$ cat src/rtl/aes_round_ctrl.sv
// Round sequencer for an iterative AES encryption datapath: requests round keys
// 0..NR in order, issues load/update strobes, and hands off the final ciphertext.
module aes_round_ctrl #(
  parameter int unsigned NR = 10  // 10, 12 or 14 cipher rounds
) (
  input  logic       clk,
  input  logic       rst,
  input  logic       in_valid,
  output logic       in_ready,
  output logic       key_req,
  output logic [3:0] key_idx,
  input  logic       key_ack,
  output logic       ld_state,
  output logic       upd_state,
  output logic       mix_en,
  output logic [3:0] round,
  output logic       out_valid,
  input  logic       out_ready
);

  typedef enum logic [1:0] {IDLE, KEY, DONE} state_t;

  localparam logic [3:0] LAST_ROUND = 4'(NR);

  state_t     state_q, state_d;
  logic [3:0] round_q, round_d;

  // NOTE: sequential state uses non-blocking assignments so every flop samples pre-edge values.
  always_ff @(posedge clk) begin
    if (!rst) begin
      state_q <= IDLE;
      round_q <= '0;
    end else begin
      state_q <= state_d;
      round_q <= round_d;
    end
  end

  // NOTE: every signal driven here gets a default first, so no latch is inferred.
  always_comb begin
    state_d   = state_q;
    round_d   = round_q;
    in_ready  = 1'b0;
    key_req   = 1'b0;
    key_idx   = '0;
    ld_state  = 1'b0;
    upd_state = 1'b0;
    mix_en    = 1'b0;
    out_valid = 1'b0;

    // Outputs are forced quiet while reset is held, even before the flops clear.
    if (rst) begin
      unique case (state_q)
        IDLE: begin
          in_ready = 1'b1;
          if (in_valid) begin
            state_d = KEY;
            round_d = '0;
          end
        end
        KEY: begin
          key_req = 1'b1;
          key_idx = round_q;
          if (key_ack) begin
            if (round_q == '0) begin
              ld_state = 1'b1;
              round_d  = 4'd1;
            end else begin
              upd_state = 1'b1;
              // Final round skips mixColumns and parks the counter at NR.
              if (round_q == LAST_ROUND) begin
                state_d = DONE;
              end else begin
                mix_en  = 1'b1;
                round_d = round_q + 4'd1;
              end
            end
          end
        end
        DONE: begin
          out_valid = 1'b1;
          if (out_ready) begin
            state_d = IDLE;
            round_d = '0;
          end
        end
        default: begin
          state_d = IDLE;
          round_d = '0;
        end
      endcase
    end
  end

  assign round = rst ? round_q : '0;

endmodule

$ cat config.mk
export PLATFORM = asap7
export DESIGN_NAME = aes_round_ctrl
export DESIGN_NICKNAME = d
export VERILOG_FILES = /design/src/rtl/aes_round_ctrl.sv
export SDC_FILE = /design/constraint.sdc
export NUM_CORES = 1
export LEC_CHECK = 0
export BUFFER_PORTS_ARGS = -buffer_cell BUFx3_ASAP7_75t_R
export CORE_MARGIN = 2
export CORE_UTILIZATION = 44
export CORNER = TC
export DETAILED_ROUTE_END_ITERATION = 6
export PLACE_DENSITY = 0.81
export SLEW_MARGIN = 20
export SYNTH_ARGS = -nofsm -noshare
export SYNTH_HDL_FRONTEND = slang
export SYNTH_SLANG_ARGS = --single-unit
$ cat constraint.sdc
# times in ps, capacitances in fF
create_clock -name clk -period 205 [get_ports clk]
set_clock_uncertainty 20 [all_clocks]
set_input_delay 0 -clock clk [delete_from_list [all_inputs] [get_ports clk]]
set_output_delay 0 -clock clk [all_outputs]
set_load 1 [all_outputs]
==> run_results.csv, run 1 <==
group,metric,value,unit
clock_tree,ctsRootBufferMaster,"BUFx2",
power,power_frac_clock,0.288,
power,switching_share,0.294,
detailed_routing,viasPerCell,5.56,
clock_tree,htree_levels,1,
detailed_routing,drt_wl_total,179,um
sta,rsz0062_at_grt,"true",
clock_tree,clkTransAtPathRegs,15,ps
detailed_routing,ant_nets,0,
logic_synthesis,yosysUniqueCellTypes,19,
power,p_sw,0.0296,mW
setup_path,worstSetupPathType,"flip-flop to output pin",
floorplan,start_util,0.476,
clock_tree,clk_latency,37,ps
clock_tree,numCtsBuffers,3,
sta,slew_violations,0,
logic_synthesis,syn_nets,66,
cells_and_area,fin_area,10.9,um^2
power,ir_worst_vdd,2.76,mV
sta,holdWs,0.720,ps
detailed_routing,dr_wl_m4,13,um
global_routing,grt.overflow.total,0,
detailed_routing,top_layer_used,"M5",
place,port_buffers,18,
sta,tightestPinTransition,41.0,ps
power,power,0.100,mW
setup_path,crit_path_start_kind,"flip-flop",
power,p_leak,12.7,nW
clock_tree,clk_path_buf_depth,2,
detailed_routing,wl_per_cell,1.44,um
power,p_comb_frac,0.337,
sta,setup_ws,-29.1,ps
sta,post-route-min-period,234,ps
power,p_seq_frac,0.375,
detailed_routing,initialDrtViolationCount,15,
floorplan,die_x,8.02,um
cells_and_area,drive_above_1_share,0.646,
clock_tree,cts_tree,"done",
detailed_routing,via_count,689,
logic_synthesis,yosysTopAreaCell,"DFFHQNx1",
sta,slew_headroom,0.872,
logic_synthesis,netlist.area_leader.share,0.246,
global_routing,grt_pass1_wl,279,um
clock_tree,clkSinkCount,6,
run_status,failed_checks,"setup timing",
detailed_routing,drc,0,
logic_synthesis,yosysSeqAreaShare,0.246,
setup_path,cp.required,185,ps
floorplan,die-area,64.3,um^2
global_routing,grtUsageTotal,0.0334,
place,dpl_cell_area,9.90,um^2
detailed_routing,dr.pass1.iters,2,
power,power.density,9200,nW/um^2
sta,final.setup.tns,-183,ps
worst_hold_path,hp-class,"primary input to flip-flop",
run,drv_cap,0,
sta,period_share,1.14,
cells_and_area,syn2layout_area_growth,53.8,%
floorplan,row_count,14,
run_status,status,"finished with violations",
sta,hold_viol_final,0,
logic_synthesis,syn_area_per_cell,0.116,um^2
global_routing,grt_max_degree,11,
floorplan,core,14.9,um^2
detailed_routing,wl_m2,67,um
logic_synthesis,synthTopCellsByArea,"DFFHQNx1, AND3x1, AND2x2",
floorplan,die_h,8.02,um
logic_synthesis,synth_area,7.10,um^2
setup_path,arrival,214,ps
setup_path,cp_max_fo,6,
setup_path,end_kind,"output pin",
logic_synthesis,synth_warnings,1,
floorplan,io_pins,19,
cells_and_area,n_antenna_cell,0,
detailed_routing,wl_m3,89,um
global_routing,grt_pass1_vias,654,
place,dp_hpwl,145,um
logic_synthesis,syn-instance-count,61,
logic_synthesis,synth_seq_cells,6,
cells_and_area,nNetsFinal,103,
place,place_congestion,0.513,
power,p_int,0.0709,mW
sta,fmax,4270,MHz
sta,setup_viol,11,
cells in the mapped netlist, drive strengths merged:
cell type,instances
AND4,4
AO221,2
OA211,1
BUF,3
DFFHQN,6
INV,9
OR3,3
AO211,1
AND2,10
AOI211,1
NOR2,2
AND3,14
NAND2,1
OA21,1
AO21,3
cells by family (layout without fill, tap and decap cells):
kind of cell,Yosys count,count (layout),share of synthesized area
compound gates,9,9,0.170
simple gates,34,34,0.462
flops,6,6,0.246
buf+inv,12,47,0.121
flip-flops by register name (all words and copies together) (netlist names):
name and count:
round_q 4, state_q 2
worst max-delay path, cell delays in order (launching register included):
cell and delay [ps]:
DFFHQNx1 53, BUFx6f 24, INVx4 11, AND3x4 28, BUFx3 19, AND3x1 24, BUFx3 18
stage by stage:
| stage | util | setup WS [ps] | cells |
|---|---|---|---|
| global route | 0.733 | -35.3 | 124 |
| floorplan | - | -16.1 | 61 |
| global placement | 0.664 | -17.3 | 113 |
| finish | 0.733 | -29.1 | 124 |
| CTS | 0.723 | -28.5 | 123 |
| detailed placement | 0.664 | -18.6 | 113 |
layout make-up:
| class | instances | area (um^2) |
|---|---|---|
| multi-input combinational | 43 | 4.49 |
| fill | 92 | 3.98 |
| timing repair buffer | 35 | 3.15 |
| sequential | 6 | 1.75 |
| tap | 28 | 0.816 |
| inverter | 9 | 0.496 |
| clock buffer | 3 | 0.219 |
layer usage:
metal | vias up | GRT usage
M7 | - | 0
M6 | 0 | 0
M5 | 0 | 0.0125
M4 | 16 | 0.0204
M3 | 35 | 0.0676
M2 | 356 | 0.0614
M1 | 282 | -
worst paths after layout:
path / endpoint / startpoint / depth (start not counted) / slack, ps
max: mix_en / state_q[0]$_SDFFE_PN0P_ / 6 / -29
min: state_q[1]$_SDFFE_PN0P_ / key_ack / 4 / 0.7
max reg2reg: round_q[2]$_SDFFE_PN0P_ / state_q[0]$_SDFFE_PN0P_ / 6 / -28
min reg2reg: round_q[0]$_SDFFE_PN0P_ / round_q[0]$_SDFFE_PN0P_ / 1 / 49
cells in the final DEF (no fill, tap or decap), drive strengths merged, types with 2 or more instances in the layout:
cell | netlist | routed
AND2 | 10 | 10
AND3 | 14 | 14
AND4 | 4 | 4
AO21 | 3 | 3
AO221 | 2 | 2
BUF | 3 | 38
DFFHQN | 6 | 6
INV | 9 | 9
NOR2 | 2 | 2
OR3 | 3 | 3
power groups by stage:
stage | Clock [mW] | Sequential, mW | Combinational, mW
after floorplan | 0 | 0.0392 | 0.0197
after global placement | 0 | 0.0392 | 0.0277
after detailed placement | 0 | 0.0393 | 0.0279
after CTS | 0.0288 | 0.0377 | 0.0334
after global routing | 0.0303 | 0.0377 | 0.0353
final | 0.0289 | 0.0377 | 0.0339
timing repair:
action,in CTS,in global routing
pin swaps,2,0
setup buffers,3,1
setup endpoints to repair,15,14
resized for setup,3,3
hold buffers,4,0
endpoints found under the hold margin,4,0
Power figures use the tool's default switching activity.
==> inputs of run 2 (changes only) <==
--- a/config.mk
+++ b/config.mk
@@ -6,11 +6,13 @@
 export NUM_CORES = 1
 export LEC_CHECK = 0
 export BUFFER_PORTS_ARGS = -buffer_cell BUFx3_ASAP7_75t_R
+export CELL_PAD_IN_SITES_DETAIL_PLACEMENT = 0
+export CELL_PAD_IN_SITES_GLOBAL_PLACEMENT = 1
 export CORE_MARGIN = 2
-export CORE_UTILIZATION = 44
+export CORE_UTILIZATION = 33
 export CORNER = TC
 export DETAILED_ROUTE_END_ITERATION = 6
-export PLACE_DENSITY = 0.81
+export PLACE_DENSITY = 0.82
 export SLEW_MARGIN = 20
 export SYNTH_ARGS = -nofsm -noshare
 export SYNTH_HDL_FRONTEND = slang
==> run_results.csv, run 2 (synthesized netlist as in run 1, its figures left out) <==
group,metric,value,unit
run_status,status,"finished with violations",
run_status,failed_checks,"setup timing",
cells_and_area,postLayoutCoreUtil,0.578,
clock_tree,ctsRootBufferMaster,"BUFx2",
cells_and_area,syn2layout_area_growth,59.6,%
detailed_routing,wl_m3,85,um
sta,final.setup.tns,-178,ps
detailed_routing,drt_wl_total,186,um
setup_path,critPathMaxStageDelay,53,ps
cells_and_area,n_antenna_cell,0,
floorplan,io_pins,19,
setup_path,crit_family,"compound AO/OA/AOI/OAI gates",
floorplan,die_h,8.64,um
cells_and_area,top_register,"round_q",
clock_tree,cts_tree,"done",
place,place_congestion,0.490,
setup_path,critPathBufInv,2,
detailed_routing,via_count,685,
clock_tree,clk_path_buf_depth,2,
clock_tree,htree_levels,1,
global_routing,grtUsageTotal,0.0326,
power,switching_share,0.293,
clock_tree,clkTransAtPathRegs,14,ps
power,p_int,0.0712,mW
place,port_buffers,18,
power,p_leak,13.3,nW
global_routing,grt_pass1_vias,696,
setup_path,end_kind,"flip-flop",
global_routing,m2_usage,0.0591,
worst_hold_path,hp-class,"primary input to flip-flop",
floorplan,row_count,16,
setup_path,cp_slowest_cell,"DFFHQNx1",
power,p_seq_frac,0.374,
clock_tree,numCtsBuffers,3,
setup_path,cp.required,210,ps
run,drv_cap,0,
detailed_routing,wl_per_cell,1.41,um
floorplan,core,19.6,um^2
sta,tightestPinTransition,38.6,ps
sta,slew_headroom,0.879,
global_routing,m3_usage,0.0610,
worst_hold_path,worstHoldStart,"out_ready",
sta,setup_ws,-23.8,ps
power,power,0.101,mW
sta,hold_viol_final,0,
power,p_sw,0.0295,mW
power,ir_worst_vdd,2.65,mV
clock_tree,clkSinkCount,6,
cells_and_area,fin_area,11.3,um^2
floorplan,die-area,74.6,um^2
detailed_routing,dr_wl_m4,18,um
sta,slew_violations,0,
cells_and_area,reg.largest.list,"round_q x4, state_q x2",
global_routing,grt_pass1_wl,307,um
setup_path,worstSetupPathType,"flip-flop to flip-flop",
floorplan,die_x,8.64,um
sta,setup_viol,12,
sta,rsz0062_at_grt,"true",
detailed_routing,initialDrtViolationCount,20,
global_routing,grt.overflow.total,0,
setup_path,crit_path_start_kind,"flip-flop",
detailed_routing,drc,0,
power,power.density,8890,nW/um^2
place,dpl_cell_area,10.2,um^2
detailed_routing,viasPerCell,5.19,
sta,period_share,1.12,
cells_and_area,largest_reg_flops,4,
setup_path,crit_start,"state_q[0]$_SDFFE_PN0P_",
setup_path,critical_path.cell_chain,"BUFx6f, BUFx3, NOR2x1, AOI211x1, AND3x1, AO221x2",
detailed_routing,dr.pass1.iters,3,
global_routing,use_m4,0.0214,
setup_path,cp_max_fo,6,
sta,holdWs,4.19,ps
floorplan,start_util,0.362,
cells_and_area,most-common-layout-cells,"BUFx3, AND3x1, AND2x2, BUFx2",
setup_path,r2r_start,"state_q[0]$_SDFFE_PN0P_",
clock_tree,clk_latency,37,ps
power,p_comb_frac,0.343,
setup_path,arrival,234,ps
detailed_routing,ant_nets,0,
detailed_routing,wl_m2,70,um
place,dp_hpwl,144,um
sta,fmax,4370,MHz
sta,post-route-min-period,229,ps
global_routing,grt_max_degree,11,
global_routing,busiest_layer,"M3",
power,power_frac_clock,0.284,
cells_and_area,final_common_cell,"BUFx3",
cells_and_area,nNetsFinal,107,
cells_and_area,drive_above_1_share,0.660,
run 2: cell types whose count changed in the layout (fill, tap and decap cells not counted):
| cell | before | now |
|---|---|---|
| BUFx3 | 28 | 32 |
| BUFx4f | 1 | 0 |
| BUFx2 | 7 | 8 |
| INVx4 | 1 | 0 |
| INVx5 | 0 | 1 |
| INVx2 | 0 | 2 |
| INVx3 | 2 | 0 |
run 2: path summary, 6_finish.rpt:
check	to	slack, ps	cells past startpoint
worst max register to register	round_q[2]$_SDFFE_PN0P_	-24	6
worst min-delay path	round_q[0]$_SDFFE_PN0P_	4	4
worst max-delay path	round_q[2]$_SDFFE_PN0P_	-24	6
worst min register to register	round_q[0]$_SDFFE_PN0P_	63	2
run 2: layout make-up:
| class | instances | area [um^2] |
|---|---|---|
| sequential | 6 | 1.75 |
| tap | 32 | 0.933 |
| multi-input combinational | 43 | 4.49 |
| timing repair buffer | 39 | 3.46 |
| fill | 113 | 8.27 |
| inverter | 9 | 0.481 |
| clock buffer | 3 | 0.219 |
run 2: repair_timing:
item / CTS / global route
setup buffers: 4 / 1
hold buffers: 4 / 1
endpoints found under the setup margin: 14 / 14
gates resized for setup: 3 / 2
pin swaps: 1 / 2
endpoints found under the hold margin: 4 / 1
cloned: 0 / 0
run 2: through the flow:
stage / instances / worst slack, ps
3_3_place_gp: 119 / -20.8
2_1_floorplan: 61 / -16.1
4_1_cts: 130 / -24.8
6_report: 132 / -23.8
3_5_place_dp: 119 / -22.5
5_1_grt: 132 / -31.4
run 2: power groups by stage:
stage	Sequential [mW]	Combinational [mW]	Clock (mW)
global route	0.0376	0.0362	0.0315
finish	0.0376	0.0345	0.0286
global placement	0.0391	0.0285	0
floorplan	0.0392	0.0197	0
CTS	0.0376	0.0338	0.0286
detailed placement	0.0391	0.0286	0
run 2: metal layers:
| layer | up-vias | part of all wire |
|---|---|---|
| M3 | 36 | 0.46 |
| M4 | 14 | 0.097 |
| M2 | 345 | 0.38 |
| M6 | 0 | 0 |
| M7 | - | 0 |
| M5 | 0 | 0.065 |
| M1 | 290 | - |
run 2: worst reg2reg max path: cells and delay by family (launching register included):
family                 cells  stage delay, ps
flip-flops                 1              53
buffers and inverters      2              41
AND/OR/NAND/NOR            2              45
AO/OA/AOI/OAI              2              57
==> inputs of run 3 (changes only) <==
==> constraint.sdc (replaced) <==
# times in ps, capacitances in fF
create_clock -name clk -period 205 [get_ports clk]
set_clock_uncertainty 20 [all_clocks]
set_input_delay 20.5 -clock clk [delete_from_list [all_inputs] [get_ports clk]]
set_output_delay 20.5 -clock clk [all_outputs]
set_load 1 [all_outputs]
==> run_results.csv, run 3 (synthesized netlist as in run 1, its figures left out) <==
group,metric,value,unit
power,power_frac_clock,0.252,
setup_path,critPathMaxStageDelay,54,ps
clock_tree,numCtsBuffers,3,
clock_tree,clk_latency,37,ps
cells_and_area,syn2layout_area_growth,78.5,%
sta,setup_ws,-43.9,ps
worst_hold_path,hp-class,"primary input to flip-flop",
cells_and_area,largest_reg_flops,4,
detailed_routing,wl_per_cell,1.55,um
setup_path,rr_endpoint,"round_q[2]$_SDFFE_PN0P_",
setup_path,crit_start,"round_q[2]$_SDFFE_PN0P_",
clock_tree,clk_path_buf_depth,2,
detailed_routing,wl_m2,77,um
cells_and_area,drive_above_1_share,0.699,
setup_path,cp.required,165,ps
global_routing,grtUsageTotal,0.0351,
sta,slew_violations,0,
power,ir_worst_vdd,3.51,mV
place,post-place-ws,-22.9,ps
detailed_routing,top_layer_used,"M5",
floorplan,die_x,8.64,um
sta,setup_viol,17,
detailed_routing,via_count,708,
setup_path,worstSetupPathType,"flip-flop to output pin",
setup_path,r2r_cells,6,
cells_and_area,top_register,"round_q",
detailed_routing,dr_wl_m4,20,um
global_routing,grt_max_degree,10,
setup_path,path_common_cell,"AND2x2",
sta,hold_viol_final,0,
floorplan,row_count,16,
setup_path,critPathBufInv,3,
power,power.density,8720,nW/um^2
setup_path,critical_path.cell_chain,"AND2x2, BUFx6f, AND3x1, INVx1, AND2x2, BUFx3",
floorplan,core,19.6,um^2
detailed_routing,ant_nets,0,
floorplan,die_h,8.64,um
floorplan,die-area,74.6,um^2
setup_path,crit_path_start_kind,"flip-flop",
setup_path,r2r_start,"state_q[0]$_SDFFE_PN0P_",
setup_path,end_kind,"output pin",
cells_and_area,n_antenna_cell,0,
power,p_sw,0.0318,mW
detailed_routing,initialDrtViolationCount,14,
floorplan,start_util,0.362,
setup_path,critPathCapture,"upd_state",
cells_and_area,nNetsFinal,110,
detailed_routing,viasPerCell,5.24,
place,port_buffers,18,
sta,post-route-min-period,249,ps
cells_and_area,final_common_cell,"BUFx3",
setup_path,r2r_slack,-29,ps
cells_and_area,most-common-layout-cells,"BUFx3, AND3x1, BUFx6f, AND2x2, DFFHQNx1",
clock_tree,clkSinkCount,6,
clock_tree,clkTransAtPathRegs,12,ps
clock_tree,cts_tree,"done",
detailed_routing,dr.pass1.iters,2,
power,p_leak,16.5,nW
run_status,failed_checks,"setup timing",
cells_and_area,fin_area,12.7,um^2
clock_tree,ctsRootBufferMaster,"BUFx2",
setup_path,crit_family,"simple AND/OR/NAND/NOR gates",
power,switching_share,0.288,
sta,tightestPinTransition,36.1,ps
setup_path,worst-path-stages,6,
power,p_comb_frac,0.407,
sta,rsz0062_at_grt,"true",
global_routing,grt_pass1_wl,340,um
detailed_routing,drt_wl_total,209,um
sta,fmax,4020,MHz
cells_and_area,reg.largest.list,"round_q x4, state_q x2",
floorplan,io_pins,19,
place,place_congestion,0.496,
run,drv_cap,0,
power,p_int,0.0787,mW
detailed_routing,drc,0,
setup_path,arrival,208,ps
place,dpl_cell_area,10.2,um^2
place,dp_hpwl,151,um
run_status,status,"finished with violations",
power,p_seq_frac,0.341,
global_routing,grt.overflow.total,0,
setup_path,cp_slowest_cell,"DFFHQNx1",
detailed_routing,wl_m3,103,um
clock_tree,htree_levels,1,
worst_hold_path,whs_path_depth,3,
cells_and_area,postLayoutCoreUtil,0.647,
sta,slew_headroom,0.887,
sta,period_share,1.21,
setup_path,cp_max_fo,2,
global_routing,grt_pass1_vias,720,
run 3: final cells by class:
class                           count  area (um^2)
Sequential cell                     6         1.75
Fill cell                         111         6.93
Tap cell                           32        0.933
Clock buffer                        3        0.219
Multi-Input combinational cell     43         4.71
Timing Repair Buffer               42         4.48
Inverter                            9        0.583
run 3: layer usage:
layer,up-vias,track usage
M1,296,-
M2,357,0.0665
M3,44,0.0711
M4,11,0.0231
M5,0,0.00977
M6,0,0
M7,-,0
run 3: worst register-to-register path: cells and delay by family, from the launching register on:
family          cells  stage delay (ps)
compound gates      2               55
simple gates        2               52
flops               1               53
buf+inv             2               43
run 3: timing repair:
action / 4_1_cts / 5_1_grt
setup buffers: 14 / 3
endpoints found under the hold margin: 1 / 0
hold buffers: 1 / 0
gates resized for setup: 21 / 3
endpoints found under the setup margin: 16 / 20
pin swaps: 12 / 6
run 3: worst min path at each step:
stage / from / to
finish: key_ack / state_q[1]$_SDFFE_PN0P_
global route: key_ack / state_q[1]$_SDFFE_PN0P_
CTS: key_ack / state_q[1]$_SDFFE_PN0P_
detailed placement: in_valid / state_q[0]$_SDFFE_PN0P_
global placement: in_valid / state_q[0]$_SDFFE_PN0P_
floorplan: in_valid / state_q[0]$_SDFFE_PN0P_
run 3: through the flow:
stage / total power, mW / hold slack, ps / instances / TNS, ps
2_1_floorplan: 0.0589 / 19.6 / 61 / -41.5
3_3_place_gp: 0.0669 / 37.7 / 119 / -75.3
3_5_place_dp: 0.0672 / 37.8 / 119 / -86.4
4_1_cts: 0.109 / 4.96 / 134 / -355
5_1_grt: 0.114 / 5.89 / 135 / -452
6_report: 0.111 / 5.44 / 135 / -366
run 3: power by group through the flow:
stage / registers [mW] / logic [mW] / clock network [mW]
after floorplan: 0.0392 / 0.0197 / 0
after global placement: 0.0392 / 0.0277 / 0
after detailed placement: 0.0393 / 0.0279 / 0
after CTS: 0.0377 / 0.0430 / 0.0279
after global routing: 0.0377 / 0.0468 / 0.0293
final: 0.0377 / 0.0450 / 0.0279
